**src/rtl/hazard_ctrl_pkg.sv**
```systemverilog
// Shared definitions for the pipeline hazard/sequencing controller:
// control-word field positions, MD encodings and FSM state encoding.
package hazard_ctrl_pkg;

    localparam int unsigned REG_W   = 5;
    localparam int unsigned MD_W    = 2;
    localparam int unsigned PFC_W   = 5;

    localparam int unsigned RS1_MSB = 34;
    localparam int unsigned RS1_LSB = 30;
    localparam int unsigned RS2_MSB = 29;
    localparam int unsigned RS2_LSB = 25;
    localparam int unsigned RD_MSB  = 24;
    localparam int unsigned RD_LSB  = 20;
    localparam int unsigned MD_MSB  = 17;
    localparam int unsigned MD_LSB  = 16;
    localparam int unsigned RW_BIT  = 15;
    localparam int unsigned FS_MSB  = 14;
    localparam int unsigned FS_LSB  = 9;
    localparam int unsigned MW_BIT  = 8;
    localparam int unsigned PFC_MSB = 4;
    localparam int unsigned PFC_LSB = 0;

    localparam logic [MD_W-1:0] MD_MEM = 2'd0;
    localparam logic [MD_W-1:0] MD_FU  = 2'd1;
    localparam logic [MD_W-1:0] MD_PC  = 2'd2;
    localparam logic [MD_W-1:0] MD_IMM = 2'd3;

    // Bit within FS that marks a multi-cycle functional-unit operation.
    localparam int unsigned FS_MC_BIT = 5;

    typedef enum logic {
        ST_RUN     = 1'b0,
        ST_MC_WAIT = 1'b1
    } state_e;

endpackage

```
**src/rtl/hazard_ctrl_detect.sv**
```systemverilog
// Combinational dependency check between ID and the EXE/MEM producers,
// flagging load-use and branch-operand hazards.
module hazard_detect
    import hazard_ctrl_pkg::*;
#(
    parameter int unsigned CW_W = 35
) (
    input  logic [CW_W-1:0] ifid_cw_i,
    input  logic [CW_W-1:0] idexe_cw_i,
    input  logic [CW_W-1:0] exemem_cw_i,
    output logic            hazard_o
);

    logic [REG_W-1:0] id_rs1;
    logic [REG_W-1:0] id_rs2;
    logic [REG_W-1:0] ex_rd;
    logic [REG_W-1:0] mem_rd;
    logic             id_branch;
    logic             ex_match;
    logic             mem_match;
    logic             ex_load;
    logic             mem_load;
    logic             unused_bits;

    assign id_rs1    = ifid_cw_i[RS1_MSB:RS1_LSB];
    assign id_rs2    = ifid_cw_i[RS2_MSB:RS2_LSB];
    assign ex_rd     = idexe_cw_i[RD_MSB:RD_LSB];
    assign mem_rd    = exemem_cw_i[RD_MSB:RD_LSB];
    assign id_branch = (ifid_cw_i[PFC_MSB:PFC_LSB] != '0);

    // x0 is hard-wired, so a write to it never creates a dependency.
    assign ex_match  = idexe_cw_i[RW_BIT] && (ex_rd != '0)
                       && ((ex_rd == id_rs1) || (ex_rd == id_rs2));
    assign mem_match = exemem_cw_i[RW_BIT] && (mem_rd != '0)
                       && ((mem_rd == id_rs1) || (mem_rd == id_rs2));

    assign ex_load   = idexe_cw_i[RW_BIT]  && (idexe_cw_i[MD_MSB:MD_LSB]  == MD_MEM);
    assign mem_load  = exemem_cw_i[RW_BIT] && (exemem_cw_i[MD_MSB:MD_LSB] == MD_MEM);

    // Branches resolve in ID, so they also wait on ALU results still in EXE.
    assign hazard_o  = (ex_match && ex_load)
                     || (id_branch && ex_match)
                     || (id_branch && mem_match && mem_load);

    assign unused_bits = ^{ifid_cw_i, idexe_cw_i, exemem_cw_i};

endmodule

```
**src/rtl/hazard_ctrl.sv**
```systemverilog
// Pipeline sequencing controller: hazard stalls, branch flush gating,
// multi-cycle FU start/done sequencing with timeout, performance counters.
module hazard_ctrl
    import hazard_ctrl_pkg::*;
#(
    parameter int unsigned CW_W       = 35,
    parameter int unsigned MC_TIMEOUT = 16,
    parameter int unsigned CNT_W      = 32
) (
    input  logic             clk,
    input  logic             rst,
    input  logic [CW_W-1:0]  ifid_cw,
    input  logic [CW_W-1:0]  idexe_cw,
    input  logic [CW_W-1:0]  exemem_cw,
    input  logic             pc_new_enable,
    input  logic             mc_done,
    output logic             pc_stall,
    output logic             ifid_stall,
    output logic             idexe_bubble,
    output logic             idexe_hold,
    output logic             exemem_bubble,
    output logic             ifid_flush,
    output logic             pc_load_en,
    output logic             mc_start,
    output logic             mc_busy,
    output logic             mc_err,
    output logic [CNT_W-1:0] stall_cnt,
    output logic [CNT_W-1:0] flush_cnt
);

    localparam int unsigned WAIT_W = (MC_TIMEOUT > 1) ? $clog2(MC_TIMEOUT) : 1;
    localparam logic [WAIT_W-1:0] WAIT_LAST = WAIT_W'(MC_TIMEOUT - 1);

    state_e             state_q,     state_d;
    logic [WAIT_W-1:0]  wait_cnt_q,  wait_cnt_d;
    logic               mc_err_q,    mc_err_d;
    logic               suppress_q,  suppress_d;
    logic [CNT_W-1:0]   stall_cnt_q, stall_cnt_d;
    logic [CNT_W-1:0]   flush_cnt_q, flush_cnt_d;
    logic               hazard;
    logic               mc_op;

    hazard_detect #(
        .CW_W (CW_W)
    ) u_detect (
        .ifid_cw_i   (ifid_cw),
        .idexe_cw_i  (idexe_cw),
        .exemem_cw_i (exemem_cw),
        .hazard_o    (hazard)
    );

    assign mc_op = idexe_cw[FS_LSB + FS_MC_BIT];

    always_ff @(posedge clk or negedge rst) begin
        if (!rst) begin
            state_q     <= ST_RUN;
            wait_cnt_q  <= '0;
            mc_err_q    <= 1'b0;
            suppress_q  <= 1'b0;
            stall_cnt_q <= '0;
            flush_cnt_q <= '0;
        end else begin
            state_q     <= state_d;
            wait_cnt_q  <= wait_cnt_d;
            mc_err_q    <= mc_err_d;
            suppress_q  <= suppress_d;
            stall_cnt_q <= stall_cnt_d;
            flush_cnt_q <= flush_cnt_d;
        end
    end

    // Next state and pipeline controls; multi-cycle sequencing outranks hazards.
    always_comb begin
        state_d       = state_q;
        wait_cnt_d    = wait_cnt_q;
        mc_err_d      = mc_err_q;
        suppress_d    = 1'b0;
        pc_stall      = 1'b0;
        ifid_stall    = 1'b0;
        idexe_bubble  = 1'b0;
        idexe_hold    = 1'b0;
        exemem_bubble = 1'b0;
        mc_start      = 1'b0;
        mc_busy       = 1'b0;

        case (state_q)
            ST_RUN: begin
                wait_cnt_d = '0;
                if (mc_op && !suppress_q) begin
                    mc_start      = 1'b1;
                    pc_stall      = 1'b1;
                    ifid_stall    = 1'b1;
                    idexe_hold    = 1'b1;
                    exemem_bubble = 1'b1;
                    state_d       = ST_MC_WAIT;
                end else if (hazard) begin
                    pc_stall     = 1'b1;
                    ifid_stall   = 1'b1;
                    idexe_bubble = 1'b1;
                end
            end
            ST_MC_WAIT: begin
                mc_busy = 1'b1;
                // Release cycle drops the holds so the FU result latches into EXE/MEM.
                if (mc_done || (wait_cnt_q == WAIT_LAST)) begin
                    state_d    = ST_RUN;
                    wait_cnt_d = '0;
                    suppress_d = 1'b1;
                    if (!mc_done) begin
                        mc_err_d = 1'b1;
                    end
                end else begin
                    pc_stall      = 1'b1;
                    ifid_stall    = 1'b1;
                    idexe_hold    = 1'b1;
                    exemem_bubble = 1'b1;
                    wait_cnt_d    = wait_cnt_q + WAIT_W'(1);
                end
            end
            default: begin
                state_d = ST_RUN;
            end
        endcase

        pc_load_en  = pc_new_enable && !pc_stall;
        ifid_flush  = pc_load_en;
        stall_cnt_d = stall_cnt_q + CNT_W'(pc_stall);
        flush_cnt_d = flush_cnt_q + CNT_W'(ifid_flush);
    end

    assign mc_err    = mc_err_q;
    assign stall_cnt = stall_cnt_q;
    assign flush_cnt = flush_cnt_q;

endmodule

```
**config.mk**
```make
export PLATFORM = ihp-sg13g2
export DESIGN_NAME = hazard_ctrl
export DESIGN_NICKNAME = d
export VERILOG_FILES = /design/src/rtl/hazard_ctrl_pkg.sv /design/src/rtl/hazard_ctrl_detect.sv /design/src/rtl/hazard_ctrl.sv
export SDC_FILE = /design/constraint.sdc
export NUM_CORES = 1
export LEC_CHECK = 0
export BUFFER_PORTS_ARGS = -buffer_cell sg13g2_buf_2
export CORE_MARGIN = 20
export CORE_UTILIZATION = 45
export CTS_CLUSTER_SIZE = 7
export DETAILED_ROUTE_END_ITERATION = 7
export PLACE_DENSITY_LB_ADDON = 0.2
export SETUP_SLACK_MARGIN = 0.2
export SLEW_MARGIN = 20
export SYNTH_ARGS = -nofsm -noshare
export SYNTH_HDL_FRONTEND = slang
export SYNTH_SLANG_ARGS = --single-unit
```
**constraint.sdc**
```tcl
create_clock -name clk -period 1.7 [get_ports clk]
set_input_delay 0.17 -clock clk [delete_from_list [all_inputs] [get_ports clk]]
set_output_delay 0.17 -clock clk [all_outputs]
set_load 0.03 [all_outputs]
```
Word level (Yosys, flattened, before mapping)
Index checks and enable logic that the tools add are counted.

cells by class
  $add $sub $neg = 3
  bitwise gates (word level) = 2
  reductions and logical operators = 25
  muxes and demuxes = 14
  equal/unequal tests = 5

operators by type and width
  kind                 number
  $add 32x1->32        2
  $eq 5x5->1           4
  $reduce_bool 5->1    3
  $logic_and 1x1->1    12
  $mux 1               10
  $pmux 4 s2           1
  $logic_or 1x1->1     5
  $add 4x1->4 const B  1
  $eq 4x4->1 const B   1
  $logic_not 2->1      2
  $mux 4               1
  $pmux 1 s2           2
  $reduce_and 3->1     1
  $logic_not 1->1      2
  $not 1->1            2

storage, ports and cells
  output and inout port bits = 74
  bits of input ports = 109
  logic and storage cells = 55
  register bits = 71

Depth between registers and ports, before layout
Gate-level depths: netlist of the first run.

  word-level depth = 12
  gate-level depth with buffers = 9
  gate-level depth less buffers = 6

Hierarchy
A second synthesis of the first run with hierarchy kept.

unflattened totals
  cells, all modules = 314
  area total of the unflattened synthesis = 6237.9 um2

by module, submodules not included
  module         instances  cells an instance  area an instance (um2)  seq. area each (um2)
  hazard_ctrl    1          273                5729.9                  3478.2
  hazard_detect  1          41                 508.0                   0.0

Worst setup path before layout of the first run
Ideal clock, no wire load.

  path type = reg-to-output
  from = register wait_cnt_q[0]
  to = output port pc_load_en
  cell stages (with the launch flop) = 9
  path slack = 87 ps
  arrival = 1443 ps
  path buffers = 3
  data required time = 1530 ps
  path through = dfrbpq_1 nand4_1 a21oi_1 or3_1 o21ai_1 buf_1 buf_2 nor3_1 buf_1

on the way
  word-level cells in the longest chain between the ends = 6

RTL lines
  item                      RTL line            source
  start: declaration        hazard_ctrl.sv:35   logic [WAIT_W-1:0] wait_cnt_q, wait_cnt_d;
  start signal: assignment  hazard_ctrl.sv:64   wait_cnt_q <= wait_cnt_d;
  $eq 4x4->1                hazard_ctrl.sv:105  if (mc_done || (wait_cnt_q == WAIT_LAST)) begin
  $logic_or 1x1->1          hazard_ctrl.sv:105
  $mux 1                    hazard_ctrl.sv:105
  $pmux 1 s2                hazard_ctrl.sv:86   case (state_q)
  $logic_not 1->1           hazard_ctrl.sv:125  pc_load_en = pc_new_enable && !pc_stall;
  $logic_and 1x1->1         hazard_ctrl.sv:125
  end: declaration          hazard_ctrl.sv:23   output logic pc_load_en,

Every way passes these cells.

Final worst setup path of the first run
  from = register wait_cnt_q[0]
  to = register flush_cnt_q[0] (netlist: flush_cnt[0])

on the way
  word-level cells in the longest chain between the ends = 7

RTL lines
  item                    RTL line            source
  $eq 4x4->1              hazard_ctrl.sv:105
  $logic_or 1x1->1        hazard_ctrl.sv:105
  $mux 1                  hazard_ctrl.sv:105
  $pmux 1 s2              hazard_ctrl.sv:86
  $logic_not 1->1         hazard_ctrl.sv:125
  $logic_and 1x1->1       hazard_ctrl.sv:125
  $add 32x1->32           hazard_ctrl.sv:128  flush_cnt_d = flush_cnt_q + CNT_W'(ifid_flush);
  via flush_cnt_d[0]      hazard_ctrl.sv:39   logic [CNT_W-1:0] flush_cnt_q, flush_cnt_d;
  end signal: assignment  hazard_ctrl.sv:68   flush_cnt_q <= flush_cnt_d;
  end: declaration        hazard_ctrl.sv:39

The timed path passes the listed nets, and every way through them passes these cells.
A chain may end at the register's enable or synchronous reset.

==> results.py, run 1 <==
metrics = {
    "outcome": {
        "status": "finished, violations left",
        "violations": "max-fanout violations",
    },
    "worst_setup_path": {
        "criticalPathCategory": "register to register",
        "cp_max_fo": 4,
        "end_kind": "register",
        "r2r_cells": 14,
        "r2r_slack_ps": 20,
        "required_ps": 1900,
        "cp.arrival_ps": 1880,
        "rr_startpoint": "wait_cnt_q[0]$_DFF_PN0_",
        "crit_path_start_kind": "register",
        "r2r-end": "flush_cnt[0]$_DFF_PN0_",
    },
    "drt": {
        "routed-wl-metal3_mm": 6.730,
        "metal4_length_um": 266,
        "wl_mm": 15.87,
        "vias_per_cell": 5.902,
        "vias": 3624,
        "wl_per_cell_um": 25.84,
        "ant_nets": 0,
        "metal2Wirelength_mm": 8.865,
        "drc_errors": 0,
        "drtPass1Iterations": 4,
        "initialDrtViolationCount": 164,
    },
    "clock_network": {
        "cts_buffers": 17,
        "clk_latency_ps": 340,
        "cts_tree": "done",
        "cts.clk_slew.worst_paths_ps": 30,
        "clock_path_buffers": 2,
        "htreeDepth": 4,
        "cts_root_buffer": "buf_4",
        "hold_buffers": 0,
        "cts_sinks": 71,
    },
    "placement": {
        "place_ws_ps": 52.41,
        "gp_congestion": 0.5965,
        "dp.cells": 536,
        "dpl_cell_area_mm2": 0.008246,
        "port_buffers": 109,
        "dpl.hpwl_mm": 11.31,
    },
    "sta": {
        "period_needed_ps": 1676,
        "layout_setup_ws_ps": 23.60,
        "finalSetupViolations": 0,
        "report.final.slew_viol_count": 0,
        "tns_ps": 0,
        "grt_setup_unrepaired": "true",
        "hold_viol": 0,
        "period_share": 0.9861,
        "max_clock_freq_ghz": 0.5965,
        "worst_slew_pin_slew_ps": 275.3,
        "slew_headroom": 0.8902,
        "drv_fanout": 1,
        "skew_ps": 6.850,
    },
    "floorplanning": {
        "pin_count": 183,
        "die_y_um": 164.8,
        "die_x_um": 164.8,
        "dieArea_mm2": 0.02717,
        "initial_core_util": 0.4663,
        "core_area_mm2": 0.01504,
        "tapcell.inserted": 0,
        "rows": 32,
    },
    "min_path": {
        "min-delay-start": "mc_done",
        "min_path_type": "primary input to register",
        "min_path_cells": 3,
        "hold_end": "suppress_q$_DFF_PN0_",
    },
    "global_route": {
        "gr-usage-all-layers": 0.07616,
        "antenna_found_initial": 0,
        "gr-total-overflow": 0,
        "grt_pass1_vias": 3620,
        "grt_pass1_wl_mm": 23.46,
        "grt_max_degree": 17,
    },
    "synth": {
        "ys_seq_area_frac": 0.4960,
        "synth.distinct_cells": 26,
        "synth_seq_cells": 71,
        "synth_area_mm2": 0.007013,
        "synth-warning-count": 1,
        "synth_ff_type": "dfrbpq_1",
        "ys_top_cells_by_area": "dfrbpq_1, xor2_1, xnor2_1",
        "syn_nets": 511,
        "yosys.area.top_type": "dfrbpq_1",
        "syn_inst": 402,
        "synth_area_per_cell_um2": 17.44,
        "synth_top_area_share": 0.4960,
    },
    "final_layout": {
        "final_cells": 614,
        "multi_input_area_mm2": 0.003580,
        "regArea_mm2": 0.003496,
        "design_area_mm2": 0.01025,
        "n_antenna_cell": 0,
        "nFillCells": 702,
        "nets": 710,
        "layout_common_cells": "buf_2, buf_1, dfrbpq_1, xor2_1, o21ai_1",
        "drive_gt1_frac": 0.3583,
        "final_common_cell": "buf_2",
        "area_growth_pct": 46.18,
    },
    "power": {
        "peakVddDrop_mv": 10.23,
        "power.density_mw_per_mm2": 532.9,
        "power_uw": 5463,
        "leakage_uw": 0.3865,
    },
    "job": {
        "cap_viol_max_count": 0,
    },
}
power by group:
part | internal, uW | total [uW] | switching (uW)
registers | 2510 | 2630 | 120
clock network | 764 | 1250 | 489
logic | 859 | 1580 | 720
total | 4130 | 5460 | 1330
Yosys cell counts (6+ instances only):
cell type,number
and2_1,7
and4_1,12
buf_1,26
dfrbpq_1,71
inv_1,12
nand2_1,18
nand3_1,21
nand4_1,13
nor2_1,17
nor3_1,27
nor4_1,28
o21ai_1,35
or2_1,6
xnor2_1,34
xor2_1,52
layer usage:
metal   part of all wire  vias to the layer above  global-route usage
Metal5           0.00025                        -                   0
Metal1                 -                     1873                   -
Metal2              0.56                     1678              0.1951
Metal3              0.42                       71              0.1178
Metal4             0.017                        2           0.0006773
final cells by class:
class,count,share of cell area
multi-input combinational,289,0.3492
sequential,71,0.3411
timing repair buffer,210,0.2561
clock buffer,23,0.04248
inverter,12,0.006372
clock inverter,9,0.004779
critical path, cell delays in order (launching register included):
cell,delay [ps]
dfrbpq_2,190
nand4_1,180
a21oi_2,140
or3_1,110
o21ai_1,100
buf_4,110
nor3_2,110
buf_1,110
buf_1,70
buf_1,60
buf_1,70
buf_1,70
buf_1,70
buf_1,70
xor2_1,100
metrics by stage:
stage | util | hold WS (ps)
after floorplan | - | 267.0
after global placement | 0.5484 | 266.6
after detailed placement | 0.5484 | 276.9
after CTS | 0.6046 | 45.11
after global routing | 0.6817 | 31.63
final | 0.6817 | 48.84
state kept, by name, indices dropped and copies added (netlist names):
register / cells
flush_cnt: 32
stall_cnt: 32
wait_cnt_q: 4
mc_err: 1
state_q: 1
suppress_q: 1
logic make-up after synthesis:
kind of cell,Yosys count,synth area share
AO/OA/AOI/OAI,39,0.05096
XOR/XNOR,86,0.1780
buffers and inverters,42,0.04217
flip-flops,71,0.4960
AND/OR/NAND/NOR,164,0.2329
worst max path at each step:
stage / startpoint / endpoint
after CTS: wait_cnt_q[3]$_DFF_PN0_ / ifid_stall
after global routing: wait_cnt_q[2]$_DFF_PN0_ / flush_cnt[0]$_DFF_PN0_
after floorplan: flush_cnt[3]$_DFF_PN0_ / flush_cnt[19]$_DFF_PN0_
final: wait_cnt_q[0]$_DFF_PN0_ / flush_cnt[0]$_DFF_PN0_
after global placement: flush_cnt[3]$_DFF_PN0_ / flush_cnt[31]$_DFF_PN0_
after detailed placement: flush_cnt[1]$_DFF_PN0_ / flush_cnt[29]$_DFF_PN0_
repair_timing:
item / CTS / global route
gates resized for setup: 21 / 96
pin swaps: 10 / 61
setup buffers: 23 / 23
setup endpoints to repair: 60 / 66
Power figures use the tool's default switching activity.
==> inputs of run 2 (changes only) <==
--- a/config.mk
+++ b/config.mk
@@ -7,7 +7,7 @@
 export LEC_CHECK = 0
 export BUFFER_PORTS_ARGS = -buffer_cell sg13g2_buf_2
 export CORE_MARGIN = 20
-export CORE_UTILIZATION = 45
+export CORE_UTILIZATION = 30
 export CTS_CLUSTER_SIZE = 7
 export DETAILED_ROUTE_END_ITERATION = 7
 export PLACE_DENSITY_LB_ADDON = 0.2
==> results.py, run 2 (synthesis gave the netlist of run 1 again) <==
metrics = {
    "outcome": {
        "status": "finished, violations left",
        "violations": "max-fanout violations",
    },
    "clock_network": {
        "clock_path_buffers": 2,
        "cts_buffers": 17,
        "clk_latency_ps": 310,
        "cts_tree": "done",
        "cts_root_buffer": "buf_8",
        "htreeDepth": 4,
        "cts_sinks": 71,
        "cts.clk_slew.worst_paths_ps": 30,
        "hold_buffers": 0,
    },
    "placement": {
        "port_buffers": 109,
        "dpl.hpwl_mm": 12.08,
        "gp_congestion": 0.5870,
        "dpl_cell_area_mm2": 0.008272,
    },
    "global_route": {
        "grt_max_degree": 17,
        "gr-usage-all-layers": 0.05773,
        "grt_pass1_wl_mm": 24.21,
        "grt_pass1_vias": 3611,
        "antenna_found_initial": 0,
        "gr-total-overflow": 0,
    },
    "final_layout": {
        "nets": 703,
        "design_area_mm2": 0.01001,
        "layout_common_cells": "buf_2, buf_1, dfrbpq_1, xor2_1, o21ai_1",
        "nFillCells": 1344,
        "multi_input_area_mm2": 0.003576,
        "area_growth_pct": 42.74,
        "drive_gt1_frac": 0.3394,
        "final_common_cell": "buf_2",
        "n_antenna_cell": 0,
        "regArea_mm2": 0.003493,
    },
    "drt": {
        "metal2Wirelength_mm": 8.381,
        "drc_errors": 0,
        "wl_mm": 16.37,
        "vias_per_cell": 5.801,
        "metal4_length_um": 550,
        "wl_per_cell_um": 26.96,
        "vias": 3521,
        "initialDrtViolationCount": 124,
        "drtPass1Iterations": 4,
        "routed-wl-metal3_mm": 7.435,
        "ant_nets": 0,
        "top_layer_used": "Metal4",
    },
    "sta": {
        "period_needed_ps": 1573,
        "slew_headroom": 0.9023,
        "grt_setup_unrepaired": "true",
        "max_clock_freq_ghz": 0.6359,
        "drv_fanout": 1,
        "skew_ps": 28.56,
        "finalSetupViolations": 0,
        "tns_ps": 0,
        "report.final.slew_viol_count": 0,
        "hold_viol": 0,
        "period_share": 0.9250,
        "worst_slew_pin_slew_ps": 244.9,
    },
    "floorplanning": {
        "tapcell.inserted": 0,
        "pin_count": 183,
        "die_y_um": 192.9,
        "core_area_mm2": 0.02250,
        "die_x_um": 192.9,
        "rows": 39,
        "initial_core_util": 0.3116,
        "dieArea_mm2": 0.03721,
    },
    "worst_setup_path": {
        "r2r_slack_ps": 170,
        "rr_startpoint": "stall_cnt[1]$_DFF_PN0_",
        "required_ps": 1530,
        "worstPathCellList": "nand4_1 -> a21oi_2 -> or3_1 -> o21ai_1 -> buf_4 -> buf_16 -> or2_2 -> buf_8",
        "crit_slowest_cell": "dfrbpq_1",
        "r2r_cells": 9,
        "worst_path_largest_cell_delay_ps": 180,
        "crit_path_start_kind": "register",
        "cp.arrival_ps": 1400,
        "criticalPathCategory": "register to output port",
        "end_kind": "output port",
        "cp_max_fo": 4,
        "r2r-end": "stall_cnt[20]$_DFF_PN0_",
    },
    "power": {
        "power.density_mw_per_mm2": 591.9,
        "peakVddDrop_mv": 25.74,
        "leakage_uw": 0.8506,
    },
    "min_path": {
        "min_path_type": "primary input to asynchronous set/reset pin",
    },
    "job": {
        "cap_viol_max_count": 0,
    },
}
[run 2: cell count changes in the layout (fill, tap and decap cells not counted), sizes merged]
cell,change
buf,-7
[run 2: metal layers]
metal,vias to the layer above,GRT usage
Metal5,-,0
Metal4,0,0
Metal3,99,0.09535
Metal2,1564,0.1404
Metal1,1858,-
[run 2: power breakdown]
group	switching, uW	internal (uW)
logic	677	547
clock network	620	1460
registers	108	2510
total	1400	4520
[run 2: repair_timing]
| action | 4_1_cts | 5_1_grt |
|---|---|---|
| setup endpoints to repair | 50 | 60 |
| pin swaps | 9 | 43 |
| setup buffers | 14 | 23 |
| gates cloned | 0 | 0 |
| resized for setup | 19 | 55 |
[run 2: layout make-up]
type	count	area share
timing repair buffer	203	0.2032
inverter	12	0.006525
clock buffer	23	0.07921
multi-input combinational	289	0.3573
sequential	71	0.3489
clock inverter	9	0.004894
[run 2: through the flow]
| step | setup WS (ps) | util | hold WS, ps | total power (uW) | std cells |
|---|---|---|---|---|---|
| after floorplan | 203.7 | - | 267.0 | 3170 | 402 |
| after CTS | 107.9 | 0.4158 | 97.59 | 5779 | 584 |
| after global placement | 113.5 | 0.3676 | 265.7 | 3581 | 538 |
| after detailed placement | 98.90 | 0.3676 | 268.5 | 3593 | 538 |
| final | 127.5 | 0.4448 | 110.5 | 5925 | 607 |
| after global routing | 35.37 | 0.4448 | 66.25 | 6166 | 607 |
[run 2: critical path, delay by kind of cell (launching register included)]
| family | cells | cell delay, ps |
|---|---|---|
| buf+inv | 3 | 290 |
| flops | 1 | 180 |
| compound gates | 2 | 200 |
| simple gates | 3 | 450 |
[run 2: worst max-delay path by stage]
stage / startpoint / endpoint / slack [ps]
CTS: wait_cnt_q[1]$_DFF_PN0_ / ifid_stall / 110
floorplan: flush_cnt[3]$_DFF_PN0_ / flush_cnt[19]$_DFF_PN0_ / 200
finish: wait_cnt_q[3]$_DFF_PN0_ / ifid_stall / 130
global placement: wait_cnt_q[0]$_DFF_PN0_ / flush_cnt[16]$_DFF_PN0_ / 110
global route: wait_cnt_q[0]$_DFF_PN0_ / ifid_stall / 40
detailed placement: exemem_cw[20] / flush_cnt[31]$_DFF_PN0_ / 100
==> inputs of run 3 (changes only) <==
--- a/config.mk
+++ b/config.mk
@@ -5,6 +5,7 @@
 export SDC_FILE = /design/constraint.sdc
 export NUM_CORES = 1
 export LEC_CHECK = 0
+export ABC_AREA = 1
 export BUFFER_PORTS_ARGS = -buffer_cell sg13g2_buf_2
 export CORE_MARGIN = 20
 export CORE_UTILIZATION = 30
==> results.py, run 3 <==
metrics = {
    "synth": {
        "ys_top_cells_by_area": "dfrbpq_1, xnor2_1, nand2_1",
        "synth_most_common_cell": "dfrbpq_1",
        "syn_inst": 354,
        "synth_area_mm2": 0.006149,
        "synth_ff_type": "dfrbpq_1",
        "synth-warning-count": 1,
        "synth_top_area_share": 0.5657,
        "synth.distinct_cells": 20,
        "synth_seq_cells": 71,
        "syn_nets": 463,
        "yosys.area.top_type": "dfrbpq_1",
        "ys_seq_area_frac": 0.5657,
        "synth_area_per_cell_um2": 17.37,
        "ys_top_cells_by_count": "dfrbpq_1, nand2_1, inv_1",
    },
    "drt": {
        "vias_per_cell": 4.758,
        "drc_errors": 0,
        "ant_nets": 0,
        "drtPass1Iterations": 4,
        "initialDrtViolationCount": 99,
        "wl_mm": 14.76,
        "vias": 3316,
        "wl_per_cell_um": 21.18,
    },
    "global_route": {
        "grt_max_degree": 17,
        "gr-total-overflow": 0,
        "gr-usage-all-layers": 0.05933,
        "grt_pass1_vias": 3524,
        "grt_pass1_wl_mm": 22.52,
        "antenna_found_initial": 0,
    },
    "worst_setup_path": {
        "criticalPathCategory": "register to register",
        "worst_path_largest_cell_delay_ps": 190,
        "required_ps": 1870,
        "cp_max_fo": 2,
        "cp.arrival_ps": 2790,
        "cpMostUsedCell": "buf_1",
        "end_kind": "register",
        "crit_path_start_kind": "register",
        "crit_slowest_cell": "dfrbpq_2",
        "crit_buf_inv": 31,
        "r2r_slack_ps": -920,
        "critical_path.top_delay_family": "buffers and inverters",
    },
    "sta": {
        "layout_setup_ws_ps": -921.3,
        "report.final.slew_viol_count": 0,
        "max_clock_freq_ghz": 0.3815,
        "period_needed_ps": 2621,
        "drv_fanout": 1,
        "slew_headroom": 0.9101,
        "worst_slew_pin_slew_ps": 225.5,
        "hold_viol": 0,
        "tns_ps": -26380,
        "grt_setup_unrepaired": "true",
        "period_share": 1.542,
        "skew_ps": 7.609,
        "finalSetupViolations": 54,
    },
    "placement": {
        "gp_congestion": 0.5421,
        "dpl.hpwl_mm": 10.43,
        "port_buffers": 109,
    },
    "floorplanning": {
        "core_area_mm2": 0.01994,
        "initial_core_util": 0.3084,
        "pin_count": 183,
        "die_y_um": 183.2,
        "tapcell.inserted": 0,
        "dieArea_mm2": 0.03355,
        "die_x_um": 183.2,
        "rows": 37,
    },
    "final_layout": {
        "final_common_cell": "buf_1",
        "fin_util": 0.4900,
        "n_antenna_cell": 0,
        "drive_gt1_frac": 0.3013,
        "layout_common_cells": "buf_1, buf_2, dfrbpq_1, inv_1, xnor2_1",
        "nets": 799,
        "area_growth_pct": 58.90,
    },
    "clock_network": {
        "htreeDepth": 4,
        "cts_root_buffer": "buf_8",
        "cts.clk_slew.worst_paths_ps": 30,
        "hold_buffers": 0,
        "cts_sinks": 71,
        "cts_tree": "done",
        "clock_path_buffers": 2,
        "clk_latency_ps": 290,
        "cts_buffers": 17,
    },
    "outcome": {
        "status": "finished, violations left",
        "violations": "max-fanout violations, negative setup slack",
    },
    "min_path": {
        "min_path_type": "primary input to register",
    },
    "power": {
        "peakVddDrop_mv": 12.61,
        "power.density_mw_per_mm2": 569.1,
        "leakage_uw": 0.6987,
    },
    "job": {
        "cap_viol_max_count": 0,
    },
}
run 3: changes by cell type after synthesis, sizes merged, moves of 26 or more:
cell	change
inv	+34
o21ai	-26
nor4	-29
nand2	+33
buf	-27
xor2	-31
run 3: worst reg2reg max path: cells and delay by family (launching register included):
| kind | cells | stage delay [ps] |
|---|---|---|
| AND/OR/NAND/NOR | 3 | 180 |
| flip-flops | 1 | 190 |
| buffers and inverters | 31 | 2050 |
| AO/OA/AOI/OAI | 1 | 90 |
run 3: cells by family after synthesis:
kind of cell | after synthesis | synth area share
flip-flops | 71 | 0.5657
AND/OR/NAND/NOR | 151 | 0.2148
buffers and inverters | 49 | 0.04426
AO/OA/AOI/OAI | 25 | 0.03836
XOR/XNOR | 58 | 0.1369
run 3: power breakdown:
group | switching [uW] | internal [uW]
registers | 59.1 | 2480
clock network | 594 | 1420
logic | 554 | 449
total | 1210 | 4350
run 3: final timing paths:
| kind | start | end | cells after the start |
|---|---|---|---|
| max in group asynchronous | rst | flush_cnt[4]$_DFF_PN0_ | 3 |
| max | wait_cnt_q[0]$_DFF_PN0_ | mc_err$_DFFE_PN0P_ | 35 |
| min reg2reg | mc_err$_DFFE_PN0P_ | mc_err$_DFFE_PN0P_ | 1 |
| max reg2reg | wait_cnt_q[0]$_DFF_PN0_ | mc_err$_DFFE_PN0P_ | 35 |
| min | mc_done | wait_cnt_q[0]$_DFF_PN0_ | 3 |
| min in group asynchronous | rst | flush_cnt[25]$_DFF_PN0_ | 1 |
run 3: routing by layer:
metal	vias to the layer above	track usage	wire [um]
Metal3	48	0.09051	6091
Metal1	1860	-	-
Metal5	-	0	2
Metal2	1406	0.1533	8423
Metal4	2	0.0009412	245
run 3: area by class of cell:
| type | count | area (um2) |
|---|---|---|
| inverters | 46 | 266.7 |
| clock buffers | 17 | 749.3 |
| flip-flops and latches | 71 | 3484 |
| multi-input cells | 234 | 2531 |
| clock inverters | 9 | 48.99 |
| fillers | 1188 | 10170 |
| repair buffers | 320 | 2691 |
run 3: what timing repair did:
item / 4_1_cts / 5_1_grt
setup buffers: 93 / 32
gates cloned: 0 / 0
pin swaps: 11 / 8
gates resized for setup: 37 / 31
setup endpoints to repair: 49 / 61
run 3: per-stage QoR:
stage	hold slack (ps)	std cells	area (um2)	total power, uW	setup WS [ps]
floorplan	228.7	354	6193	2973	-1037
global placement	274.4	546	7816	3366	-865.7
detailed placement	279.3	546	7816	3371	-874.4
CTS	67.50	665	9406	5541	-570.3
global route	83.03	697	9771	5775	-1056
finish	92.22	697	9771	5560	-921.3
